==> src/rtl/hctrl_scanner.sv <==
// hctrl_scanner: LOAD#/serial-clock sequencer for the hand-controller shift-register chain.
// Optional build macro HCTRL_DEBOUNCE_EN: publish only when two consecutive raw scans agree.
module hctrl_scanner #(
    parameter int unsigned CLKDIV        = 128,
    parameter int unsigned NBITS         = 16,
    parameter int unsigned SCAN_INTERVAL = 65536
) (
    input  logic       clk,
    input  logic       reset,
    input  logic       scan_req,
    output logic       hctrl_clk,
    output logic       hctrl_load_n,
    input  logic       hctrl_data,
    output logic [7:0] hctrl1_data,
    output logic [7:0] hctrl2_data,
    output logic       data_valid,
    output logic       busy,
    output logic       irq,
    input  logic       irq_ack
);

    localparam int unsigned SR_W  = 16;
    localparam int unsigned PH_W  = (CLKDIV > 1) ? $clog2(CLKDIV) : 1;
    localparam int unsigned BIT_W = (NBITS > 1) ? $clog2(NBITS) : 1;
    localparam int unsigned INT_W = (SCAN_INTERVAL > 1) ? $clog2(SCAN_INTERVAL) : 1;

    localparam logic [PH_W-1:0]  PH_LAST  = PH_W'(CLKDIV - 1);
    localparam logic [BIT_W-1:0] BIT_LAST = BIT_W'(NBITS - 1);
    localparam logic [INT_W-1:0] INT_LAST = INT_W'(SCAN_INTERVAL - 1);

    typedef enum logic [2:0] {
        S_IDLE     = 3'd0,
        S_LOAD     = 3'd1,
        S_SHIFT_LO = 3'd2,
        S_SHIFT_HI = 3'd3,
        S_DONE     = 3'd4
    } state_t;

    state_t             r_state;
    state_t             w_state_nxt;

    logic [PH_W-1:0]    r_ph;
    logic [BIT_W-1:0]   r_bit;
    logic [INT_W-1:0]   r_int;
    logic               r_pending;
    logic [SR_W-1:0]    r_data;

    logic               r_hctrl_clk;
    logic               r_hctrl_load_n;
    logic               r_busy;
    logic               r_data_valid;
    logic               r_irq;
    logic [7:0]         r_hctrl1_data;
    logic [7:0]         r_hctrl2_data;

    logic               w_ph_last;
    logic               w_bit_last;
    logic               w_int_last;
    logic               w_clk_nxt;
    logic               w_load_n_nxt;
    logic               w_busy_nxt;
    logic               w_publish;
    logic               w_irq_set;

    assign w_ph_last  = (r_ph == PH_LAST);
    assign w_bit_last = (r_bit == BIT_LAST);
    assign w_int_last = (r_int == INT_LAST);

`ifdef HCTRL_DEBOUNCE_EN
    logic [SR_W-1:0]    r_shadow;

    // Previous raw scan; a result is trusted only when it repeats.
    always_ff @(posedge clk) begin
        if (reset) begin
            r_shadow <= 16'hFFFF;
        end else if (r_state == S_DONE) begin
            r_shadow <= r_data;
        end
    end

    assign w_publish = (r_state == S_DONE) && (r_data == r_shadow);
`else
    assign w_publish = (r_state == S_DONE);
`endif

    assign w_irq_set = w_publish && (r_data != {r_hctrl2_data, r_hctrl1_data});

    // State register
    always_ff @(posedge clk) begin
        if (reset) begin
            r_state <= S_IDLE;
        end else begin
            r_state <= w_state_nxt;
        end
    end

    // Next-state logic
    always_comb begin
        w_state_nxt = r_state;
        case (r_state)
            S_IDLE: begin
                if (w_int_last || scan_req || r_pending) begin
                    w_state_nxt = S_LOAD;
                end
            end
            S_LOAD: begin
                if (w_ph_last) begin
                    w_state_nxt = S_SHIFT_LO;
                end
            end
            S_SHIFT_LO: begin
                if (w_ph_last) begin
                    w_state_nxt = w_bit_last ? S_DONE : S_SHIFT_HI;
                end
            end
            S_SHIFT_HI: begin
                if (w_ph_last) begin
                    w_state_nxt = S_SHIFT_LO;
                end
            end
            S_DONE: begin
                w_state_nxt = S_IDLE;
            end
            default: begin
                w_state_nxt = S_IDLE;
            end
        endcase
    end

    // Pin/status values for the coming state, registered below so they line up with it
    always_comb begin
        w_clk_nxt    = 1'b0;
        w_load_n_nxt = 1'b1;
        w_busy_nxt   = 1'b1;
        case (w_state_nxt)
            S_IDLE:     w_busy_nxt   = 1'b0;
            S_LOAD:     w_load_n_nxt = 1'b0;
            S_SHIFT_HI: w_clk_nxt    = 1'b1;
            default:    w_busy_nxt   = 1'b1;
        endcase
    end

    always_ff @(posedge clk) begin
        if (reset) begin
            r_hctrl_clk    <= 1'b0;
            r_hctrl_load_n <= 1'b1;
            r_busy         <= 1'b0;
            r_ph           <= '0;
            r_bit          <= '0;
            r_int          <= '0;
            r_pending      <= 1'b0;
            r_data         <= 16'hFFFF;
            r_data_valid   <= 1'b0;
            r_irq          <= 1'b0;
            r_hctrl1_data  <= 8'hFF;
            r_hctrl2_data  <= 8'hFF;
        end else begin
            r_hctrl_clk    <= w_clk_nxt;
            r_hctrl_load_n <= w_load_n_nxt;
            r_busy         <= w_busy_nxt;
            r_data_valid   <= w_publish;

            // Phase restarts on every state change; idle keeps it parked at zero
            if ((w_state_nxt == r_state) && (r_state != S_IDLE)) begin
                r_ph <= r_ph + PH_W'(1);
            end else begin
                r_ph <= '0;
            end

            if ((r_state == S_LOAD) || (r_state == S_DONE)) begin
                r_bit <= '0;
            end else if ((r_state == S_SHIFT_HI) && w_ph_last) begin
                r_bit <= r_bit + BIT_W'(1);
            end

            if ((r_state == S_IDLE) && (w_state_nxt == S_IDLE)) begin
                r_int <= r_int + INT_W'(1);
            end else begin
                r_int <= '0;
            end

            // One-deep request memory; extra requests during a scan merge
            if ((r_state != S_IDLE) && scan_req) begin
                r_pending <= 1'b1;
            end else if ((r_state == S_IDLE) && (w_state_nxt == S_LOAD)) begin
                r_pending <= 1'b0;
            end

            if ((r_state == S_SHIFT_LO) && w_ph_last) begin
                r_data <= {r_data[SR_W-2:0], hctrl_data};
            end

            if (w_publish) begin
                r_hctrl2_data <= r_data[15:8];
                r_hctrl1_data <= r_data[7:0];
            end

            if (w_irq_set) begin
                r_irq <= 1'b1;
            end else if (irq_ack) begin
                r_irq <= 1'b0;
            end
        end
    end

    assign hctrl_clk    = r_hctrl_clk;
    assign hctrl_load_n = r_hctrl_load_n;
    assign busy         = r_busy;
    assign data_valid   = r_data_valid;
    assign irq          = r_irq;
    assign hctrl1_data  = r_hctrl1_data;
    assign hctrl2_data  = r_hctrl2_data;

endmodule

==> config.mk <==
export PLATFORM = asap7
export DESIGN_NAME = hctrl_scanner
export DESIGN_NICKNAME = d
export VERILOG_FILES = /design/src/rtl/hctrl_scanner.sv
export SDC_FILE = /design/constraint.sdc
export NUM_CORES = 1
export LEC_CHECK = 0
export ABC_AREA = 0
export BUFFER_PORTS_ARGS = -buffer_cell BUFx2_ASAP7_75t_R
export CAP_MARGIN = 20
export CORE_MARGIN = 3
export CORE_UTILIZATION = 60
export CORNER = WC
export DETAILED_ROUTE_END_ITERATION = 6
export PLACE_DENSITY_LB_ADDON = 0.2
export SLEW_MARGIN = 20
export SYNTH_ARGS = -nofsm -noshare
export SYNTH_HDL_FRONTEND = slang
export SYNTH_SLANG_ARGS = --single-unit
==> constraint.sdc <==
# times in ps, capacitances in fF
create_clock -name clk -period 1100 [get_ports clk]
set_input_delay 165 -clock clk [delete_from_list [all_inputs] [get_ports clk]]
set_output_delay 165 -clock clk [all_outputs]
set_load 1 [all_outputs]
# Yosys cells after proc, flatten, opt, wreduce, memory -nomap -nowiden
# Cells that the tools add are included.
[totals]
latchBits = 0
elab_cells = 60
rom_bits = 0
input_bits = 5
mem_bits_rw = 0
reg_bits = 68
memories = 0
out_inout_bits = 21
[op_classes]
n_bitwise = 2
n_lt_le_gt_ge = 0
n_shift = 0
mux = 12
add_sub_neg = 3
n_eq_ne = 11
div_mod_pow = 0
n_reduce_logical = 19
n_mul = 0
[ops]
columns = ["op", "n"]
rows = [
  ["$add 16x1->16 const B", 1],
  ["$eq 16x16->1 const B", 1],
  ["$ne 16x16->1", 1],
  ["$mux 3", 4],
  ["$eq 3x2->1 const B", 3],
  ["$pmux 3 s3", 1],
  ["$reduce_or 2->1", 4],
  ["$add 7x1->7 const B", 1],
  ["$eq 7x7->1 const B", 1],
  ["$logic_and 1x1->1", 7],
  ["$mux 1", 7],
  ["$eq 3x1->1 const B", 2],
  ["$logic_not 3->1", 2],
  ["$add 4x1->4 const B", 1],
  ["$eq 4x4->1 const B", 1],
  ["$reduce_bool 2->1", 2],
  ["$eq 3x3->1", 1],
  ["$eq 3x3->1 const B", 1],
  ["$logic_or 1x1->1", 3],
  ["$reduce_bool 3->1", 1],
  ["$not 1->1", 2],
]

# Longest topological paths before layout
# Gate-level depths: netlist of run 1.
[logic_depth]
word_depth = 9
ltp_mapped = 7
ltp_nobuf = 5

# Worst setup path before layout of run 1
# No wires, ideal clock.
[synth_timing]
kind = "register to register"
from = "reg r_int[0]"
to = "reg r_int[14]"
setup_ps = 8.2
path_buffers = 1
period_less_slack_ps = 455.5
required_time_ps = 1091.8
path_slack_ps = 644.5
arrival_ps = 447.3
stages_incl_launch_ff = 7
path_cell_list = "DFFHQNx1 OR4x2 OR4x1 OR4x2 AND2x4 BUFx12f AND2x4"
[synth_between]
elab_chain_len = 9
elab_cells_between_ends = 10
classes_between = "add/sub (1); eq/ne (1); mux (2); bitwise (1); reduce/logical (5)"
[synth_lines]
columns = ["element", "line", "text"]
rows = [
  ["start: declaration", "44", "logic [INT_W-1:0] r_int;"],
  ["start signal: assignment", "177", "r_int <= r_int + INT_W'(1);"],
  ["$eq 16x16->1", "67", "assign w_int_last = (r_int == INT_LAST);"],
  ["$logic_or 1x1->1 (2 in a row)", "102", "if (w_int_last || scan_req || r_pending) begin"],
  ["$mux 3", "102", ""],
  ["$pmux 3 s3", "100", "case (r_state)"],
  ["$logic_not 3->1", "176", "if ((r_state == S_IDLE) && (w_state_nxt == S_IDLE)) begin"],
  ["$logic_and 1x1->1", "176", ""],
  ["$not 1->1 (no line)", "--", ""],
  ["$reduce_or 2->1 (no line)", "--", ""],
]
# Several ways; a longest one is shown, not always the timed one.
# A chain may end at the register's enable or synchronous reset.

# Final worst setup path of run 1
[layout_timing]
from = "reg r_int[0]"
to = "reg r_hctrl_load_n (netlist: hctrl_load_n)"
[layout_between]
elab_chain_len = 7
[layout_lines]
columns = ["element", "line", "text"]
rows = [
  ["$eq 16x16->1", "67", ""],
  ["$logic_or 1x1->1 (2 in a row)", "102", ""],
  ["$mux 3", "102", ""],
  ["$pmux 3 s3", "100", ""],
  ["$eq 3x1->1", "135", "case (w_state_nxt)"],
  ["$mux 1", "135", ""],
  ["end signal: assignment", "159", "r_hctrl_load_n <= w_load_n_nxt;"],
  ["end: declaration", "49", "logic r_hctrl_load_n;"],
]
# No other way between the ends.

==> results_dict.tcl, run 1 <==
set metrics [dict create \
    status "completed" \
    intPower_mw 0.0838 \
    dr.pass1.iters 4 \
    hp-class "register to register" \
    synth_seq_cells 68 \
    area_growth_syn_to_layout_pct 10.2 \
    fin_skew_ps 11.2 \
    clockPowerShare_pct 42.0 \
    post-synth-top-count-cell "DFFHQNx1" \
    maxSlewViolCount 0 \
    fin_crit_ps 494 \
    synth_compound_area_share_pct 14.9 \
    swShare_pct 22.5 \
    synth-xor-area-share_pct 9.02 \
    num_rows 30 \
    p_leak_nw 601 \
    p_comb_share_pct 4.4 \
    ant_nets 0 \
    grt_pass1_vias 2402 \
    syn_inst 313 \
    powerDensity_mw_per_mm2 2220 \
    crit_slowest_cell "DFFHQNx1" \
    grt_pass1_wl_um 1130 \
    io_pins 26 \
    drt-initial-drc-count 51 \
    clock-sinks 68 \
    ys.warnings.count 1 \
    criticalPathCategory "register to register" \
    clockBufferDepth 2 \
    worstSetupStartpointType "register" \
    worst_slew_pin_slew_ps 169 \
    synth_comb_area_leader "simple AND/OR/NAND/NOR gates" \
    seqPwrFrac_pct 53.5 \
    postCtsSetupBuffers 0 \
    rsz0062_at_grt "false" \
    die_w_um 14.6 \
    slew_headroom_pct 47.3 \
    fillers 352 \
    post_dp_cell_area_um2 47.0 \
    path_cells "OR4x2 -> OR4x1 -> OR4x2 -> AND2x4 -> AO221x2" \
    cts_root_buffer "BUFx2" \
    cts_resized 0 \
    dieHeight_um 14.6 \
    cp.required_ps 1192 \
    yosys.area_share.adder_pct 0 \
    power_switching_mw 0.0245 \
    place_congestion 0.536 \
    postSynthAreaPerCell_um2 0.142 \
    peakVddDrop_uv 882 \
    synth_top_area_cell "DFFHQNx1" \
    fp.coreArea_um2 69.1 \
    wl_um 686 \
    finalSetupTns_ps 0 \
    cp.arrival_ps 586 \
    hold_viol_final 0 \
    cts_tree "done" \
    grt.overflow.total 0 \
    drive_above_1_share_pct 30.4 \
    final_area_um2 49.0 \
    path_clk_slew_ps 60 \
    netlist-cell-type-count 33 \
    nets 342 \
    synthSimpleGateAreaFrac_pct 25.8 \
    dieArea_um2 213 \
    critPathMaxFanout 7 \
    synthesis.nets 318 \
    crit_top_cell "OR4x2" \
    ys_top_cells_by_area "DFFHQNx1 (45%), NAND2x1 (8.5%), XOR2x2 (7.9%)" \
    synth_flop_cell "DFFHQNx1" \
    ctsHoldBuffers 0 \
    via_per_inst 6.58 \
    critical_path.max_stage_delay_ps 116 \
    fin_crit_sh_pct 44.9 \
    htree_levels 3 \
    synth_top_area_share_pct 44.6 \
    port_buffers 25 \
    async_flop_share_pct 0 \
    start_util_pct 64.3 \
    synth-seq-area-share_pct 44.6 \
    finalSetupViolations 0 \
    grt_max_degree 25 \
    fmax_ghz 2.02 \
    diodes 0 \
    synth_common_cells "DFFHQNx1 (68), NAND2x1 (43), INVx1 (30)" \
    syn-cell-area_um2 44.5 \
    endpoint_kind "register" \
    wire_per_inst_um 1.71 \
    clk-insertion-delay-late_ps 99 \
    cts_buffers 9 \
    grt_usage_pct 4.10 \
    hpwl_um 501 \
    maxCapViolations 0 \
    drc_errors 0 \
    dr_total_vias 2646 \
]
-- layout make-up --
type	count	area [µm²]	share of cell area, %
Multi-Input combinational cell	201	22.1	45.1
Inverter	30	1.31	2.68
Clock inverter	3	0.248	0.506
Timing Repair Buffer	27	1.97	4.02
Tap cell	60	1.75	3.57
Clock buffer	13	1.76	3.60
Sequential cell	68	19.8	40.5
-- kinds of logic after synthesis --
family / count (synthesis)
XOR/XNOR: 25
flip-flops: 68
AO/OA/AOI/OAI: 55
buffers and inverters: 44
AND/OR/NAND/NOR: 121
-- layout by cell type, fill, tap and decap left out, types with 2 or more instances in the layout --
master    count
INVx3         2
AOI22x1      16
OR4x1         8
AND3x2       13
BUFx4f        2
BUFx2        36
OR5x1         3
BUFx24        2
XNOR2x2       3
INVx1        30
NOR2x1        6
OR2x2         6
AOI21x1       2
AOI211x1      2
OAI21x1       9
OR3x1        14
AND2x2        3
AND4x2        2
DFFHQNx1     68
NAND2x1      43
XOR2x2       22
AND3x1       10
AND4x1        4
AO21x1       20
OR4x2         3
AND2x4        3
-- registers in the layout (all words and copies together) (netlist names), 3 cells and up --
signal and count:
hctrl2_data 8, hctrl1_data 8, r_ph 7, r_bit 4, r_data 16, r_int 16
r_state 3
-- metrics by stage --
stage / utilization (%) / power [mW] / hold slack [ps] / cells / setup WS, ps
final: 70.9 / 0.109 / 83.9 / 402 / 606
after global routing: 70.9 / 0.112 / 88.5 / 402 / 596
after CTS: 70.9 / 0.109 / 84.9 / 402 / 609
after detailed placement: 68.0 / 0.0657 / 85.7 / 386 / 602
after global placement: 68.0 / 0.0656 / 85.2 / 386 / 607
after floorplan: - / 0.0653 / 82.9 / 313 / 645
-- power by group through the flow --
stage | Sequential, mW | Clock [mW] | Combinational, mW
6_report | 0.0583 | 0.0458 | 0.00483
5_1_grt | 0.0584 | 0.0484 | 0.00509
4_1_cts | 0.0583 | 0.0462 | 0.00487
3_5_place_dp | 0.0608 | 0 | 0.00485
3_3_place_gp | 0.0608 | 0 | 0.00483
2_1_floorplan | 0.0608 | 0 | 0.00454
-- metal layers --
layer / routed length [µm] / vias to the layer above / part of all wire, % / track usage, %
M3: 290 / 114 / 42 / 6.62
M7: 0 / - / 0 / 0
M2: 314 / 1399 / 46 / 9.99
M5: 23 / 0 / 3.4 / 1.66
M6: 0 / 0 / 0 / 0
M1: - / 1109 / - / -
M4: 58 / 24 / 8.5 / 1.87
-- final timing paths --
kind | from | to | slack [ps] | cells after the start
max | r_int[0] | hctrl_load_n | 606 | 5
min | hctrl1_data[7] | hctrl1_data[7] | 84 | 1
max reg2reg | r_int[0] | hctrl_load_n | 606 | 5
min reg2reg | hctrl1_data[7] | hctrl1_data[7] | 84 | 1
-- critical path: cells and delay by family (launching register included) --
family             cells  cell delay [ps]
and+or+nand+nor        4              314
AOI/OAI and AO/OA      1               55
DFF                    1              116
Power figures use the tool's default switching activity.
==> run 2: changes to the inputs <==
Settings changed: ABC_AREA 0 to 1, CORE_UTILIZATION 60 to 54.
Clock period 1100 ps to 450 ps, I/O delays scaled along.
==> results_dict.tcl, run 2 <==
set metrics [dict create \
    status "completed" \
    synth-xor-area-share_pct 10.8 \
    cts_buffers 9 \
    ys.warnings.count 1 \
    worst_slew_pin_slew_ps 165 \
    clockBufferDepth 2 \
    finalSetupTns_ps 0 \
    syn-cell-area_um2 49.2 \
    powerDensity_mw_per_mm2 4510 \
    netlist-cell-type-count 32 \
    nets 395 \
    start_util_pct 56.4 \
    cts_tree "done" \
    final_common_cell "DFFHQNx1" \
    die_w_um 15.5 \
    io_pins 26 \
    port_buffers 25 \
    synthSimpleGateAreaFrac_pct 25.1 \
    place_congestion 0.511 \
    postSynthAreaPerCell_um2 0.148 \
    htree_levels 3 \
    cp.required_ps 543 \
    peakVddDrop_uv 1680 \
    fillers 460 \
    yosys.area_share.adder_pct 0 \
    post-synth-top-count-cell "DFFHQNx1" \
    synth-seq-area-share_pct 40.3 \
    area_growth_syn_to_layout_pct 14.1 \
    grt_pass1_vias 2671 \
    dr_total_vias 2780 \
    syn_inst 332 \
    clock-sinks 68 \
    reg.largest.list "r_data x16, r_int x16" \
    fin_skew_ps 9.58 \
    wl_um 714 \
    final_util_pct 64.3 \
    drt-initial-drc-count 44 \
    endpoint_kind "register" \
    preCtsSetupSlack_ps -6.24 \
    drive_above_1_share_pct 37.7 \
    synth_common_cells "DFFHQNx1 (68), INVx1 (54), AO21x1 (36)" \
    synth_flop_cell "DFFHQNx1" \
    ant_nets 0 \
    grt.overflow.total 0 \
    path_clk_slew_ps 54 \
    synth_comb_area_leader "simple AND/OR/NAND/NOR gates" \
    fin_crit_sh_pct 96.4 \
    dieHeight_um 15.5 \
    diodes 0 \
    via_per_inst 6.00 \
    criticalPathCategory "register to register" \
    grt_max_degree 20 \
    dieArea_um2 242 \
    final_cell_mix "DFFHQNx1 (68), BUFx2 (60), INVx1 (54)" \
    grt_usage_pct 3.73 \
    finalSetupViolations 0 \
    rsz0062_at_grt "false" \
    slew_headroom_pct 48.5 \
    drc_errors 0 \
    hp-class "input pin to register" \
    synth_top_area_cell "DFFHQNx1" \
    maxCapViolations 0 \
    grt_pass1_wl_um 1220 \
    fmax_ghz 2.31 \
    synth_top_area_share_pct 40.3 \
    total_power_mw 0.253 \
    cts_root_buffer "BUFx2" \
    crit_slowest_cell "DFFHQNx1" \
    setup_ws_ps 16.2 \
    cp.arrival_ps 527 \
    clk-insertion-delay-late_ps 95 \
    dr.pass1.iters 2 \
    critical_path.max_stage_delay_ps 108 \
    hpwl_um 551 \
    synth_seq_cells 68 \
    path_cells "NOR3x2 -> NAND3x2 -> NOR3x2 -> BUFx2 -> NAND2x2 -> INVx4 -> AO21x1 -> AO21x1" \
    async_flop_share_pct 0 \
    wire_per_inst_um 1.54 \
    critPathMaxFanout 16 \
    hold_viol_final 0 \
    post_dp_cell_area_um2 53.8 \
    num_rows 34 \
    final_area_um2 56.1 \
    fin_crit_ps 434 \
    p_leak_nw 669 \
    maxSlewViolCount 0 \
    ys_top_cells_by_area "DFFHQNx1 (40%), XNOR2x2 (7.5%), NOR3x2 (7.1%)" \
    synth_compound_area_share_pct 16.4 \
    fp.coreArea_um2 87.2 \
    worstSetupStartpointType "register" \
    synthesis.nets 337 \
]
-- run 2: cell types whose count changed after synthesis, moves of 12 or more --
cell	before	now
AND3x2	13	0
AO21x1	20	36
INVx1	30	54
NAND2x1	43	10
NOR3x1	0	13
NOR3x2	0	12
XNOR2x2	3	23
XOR2x2	22	10
-- run 2: repair_timing --
item	4_1_cts	5_1_grt
cloned	0	0
pin swaps	1	4
endpoints found under the hold margin	1	0
setup buffers	1	11
resized for setup	1	1
hold buffers	1	0
endpoints found under the setup margin	25	30
-- run 2: metrics by stage --
step | cells | hold slack [ps]
global placement | 434 | 79.1
CTS | 452 | 12.7
global route | 463 | 8.75
finish | 463 | 13.9
detailed placement | 434 | 80.7
floorplan | 332 | 77.0
-- run 2: cells by family after synthesis --
kind of cell / count (synthesis)
AOI/OAI and AO/OA: 74
buffers and inverters: 69
DFF: 68
and+or+nand+nor: 88
xor gates and xnor gates: 33
-- run 2: worst max-delay path: cells and delay by family, from the launching register on --
kind,cells,cell delay (ps)
buffers and inverters,2,89
and+or+nand+nor,4,157
AOI/OAI and AO/OA,2,75
DFF,1,108
-- run 2: path summary, 6_finish.rpt --
check | startpoint | endpoint | slack [ps] | cells after the start
max | r_ph[0] | r_data[14] | 16 | 8
min | scan_req | r_pending | 14 | 3
max reg2reg | r_ph[0] | r_data[14] | 16 | 8
min reg2reg | r_bit[1] | r_bit[1] | 80 | 1
-- run 2: layout make-up --
class                   count  area [µm²]  share of cell area (%)
repair buffers             58        4.64                    8.26
inverters                  58        2.62                    4.68
multi-input cells         195        25.7                    45.8
well taps                  68        1.98                    3.53
clock inverters             5       0.423                   0.753
flip-flops and latches     68        19.8                    35.3
clock buffers              11       0.933                    1.66
-- run 2: routing by layer --
metal | share of wire, % | wire length (µm) | global-route usage (%)
M2 | 45 | 318 | 8.64
M3 | 47 | 336 | 7.07
M4 | 6.6 | 47 | 1.36
M5 | 1.7 | 12 | 1.03
M6 | 0 | 0 | 0
M7 | 0 | 0 | 0
-- run 2: report_power, final --
part           switching, mW  leakage (nW)  internal, mW
sequential           0.00107           199         0.141
clock                 0.0519          20.4        0.0294
combinational         0.0184           450        0.0105
total                 0.0714           669         0.181
==> run 3: changes to the inputs <==
Settings changed: CELL_PAD_IN_SITES_DETAIL_PLACEMENT set to 0, CELL_PAD_IN_SITES_GLOBAL_PLACEMENT set to 1, CORE_UTILIZATION 54 to 45.
==> results_dict.tcl, run 3 (synthesis results as in run 2) <==
set metrics [dict create \
    wire_per_inst_um 1.61 \
    dr.pass1.iters 3 \
    clk-insertion-delay-late_ps 95 \
    rsz0062_at_grt "false" \
    cp.required_ps 519 \
    grt_max_degree 20 \
    drt-initial-drc-count 52 \
    critPathMaxFanout 7 \
    nets 381 \
    grt_pass1_vias 2607 \
    place_congestion 0.494 \
    grt.overflow.total 0 \
    drc_errors 0 \
    drive_above_1_share_pct 35.4 \
    fin_crit_sh_pct 95.2 \
    clockBufferDepth 2 \
    peakVddDrop_uv 2080 \
    io_pins 26 \
    total_power_mw 0.273 \
    wl_um 734 \
    maxCapViolations 0 \
    cp.arrival_ps 497 \
    finalSetupViolations 0 \
    status "completed" \
    num_rows 37 \
    fin_skew_ps 10.9 \
    clock-sinks 68 \
    die_w_um 16.5 \
    path_clk_slew_ps 52 \
    diodes 0 \
    final_common_cell "DFFHQNx1" \
    maxSlewViolCount 0 \
    grt_pass1_wl_um 1200 \
    fp.coreArea_um2 104 \
    powerDensity_mw_per_mm2 4890 \
    reg.largest.list "r_data x16, r_int x16" \
    endpoint_kind "register" \
    finalSetupTns_ps 0 \
    p_leak_nw 653 \
    hold_viol_final 0 \
    final_cell_mix "DFFHQNx1 (68), INVx1 (54), BUFx2 (48)" \
    ant_nets 0 \
    reg2reg_slack_ps 22 \
    hp-class "input pin to register" \
    setup_ws_ps 21.6 \
    dieHeight_um 16.5 \
    dr_total_vias 2702 \
    htree_levels 3 \
    start_util_pct 47.3 \
    criticalPathCategory "register to register" \
    cts_root_buffer "BUFx2" \
    worstSetupStartpointType "register" \
    port_buffers 25 \
    via_per_inst 5.94 \
    final_util_pct 53.6 \
    slew_headroom_pct 48.2 \
    preCtsSetupSlack_ps 9.23 \
    grt_usage_pct 3.40 \
    dieArea_um2 271 \
    fin_crit_ps 428 \
    fmax_ghz 2.33 \
    area_growth_syn_to_layout_pct 13.4 \
    worst_slew_pin_slew_ps 166 \
    hpwl_um 539 \
    cts_tree "done" \
    cts_buffers 9 \
]
[run 3: final cells by class]
cell class,instances,area [µm²]
inverters,58,2.61
repair buffers,43,3.43
multi-input cells,196,25.9
flip-flops and latches,68,19.8
clock inverters,1,0.0729
well taps,74,2.16
clock buffers,15,1.76
fillers,581,48.3
[run 3: repair_timing]
item,4_1_cts,5_1_grt
endpoints found under the setup margin,5,32
gates cloned,0,1
hold buffers,1,0
resized for setup,0,6
endpoints found under the hold margin,1,0
setup buffers,1,3
pin swaps,0,2
[run 3: worst paths after layout]
check | to | startpoint | depth (start not counted)
worst max-delay path | r_ph[6] | r_ph[1] | 7
worst min-delay path | r_pending | scan_req | 3
worst max register to register | r_ph[6] | r_ph[1] | 7
worst min register to register | r_bit[1] | r_bit[1] | 1
[run 3: worst max-delay path: stages, from the launching register on]
cell	delay, ps
DFFHQNx1	110
NOR3x2	44
NAND3x2	43
NOR3x2	43
NAND2x1	36
OAI21x1	19
AO21x1	78
NOR3x1	28
[run 3: per-stage QoR]
stage	hold WS, ps	area [µm²]	cells
6_report	15.4	55.8	455
5_1_grt	9.55	55.8	455
4_1_cts	12.3	55.2	451
3_5_place_dp	80.0	53.2	433
3_3_place_gp	79.1	53.2	433
2_1_floorplan	77.0	49.2	332
[run 3: per-layer routing]
layer | global-route usage [%] | wire length, µm | vias to the layer above | part of all wire [%]
M5 | 0.800 | 11 | 0 | 1.5
M1 | - | - | 1155 | -
M2 | 7.67 | 336 | 1472 | 46
M7 | 0 | 0 | - | 0
M3 | 6.39 | 334 | 59 | 46
M6 | 0 | 0 | 0 | 0
M4 | 1.69 | 51 | 16 | 6.9
[run 3: power by group]
part	switching, mW	internal [mW]	leakage (nW)
clock network	0.0492	0.0536	31.2
logic	0.0180	0.00904	422
registers	0.00107	0.141	199
total	0.0683	0.204	653
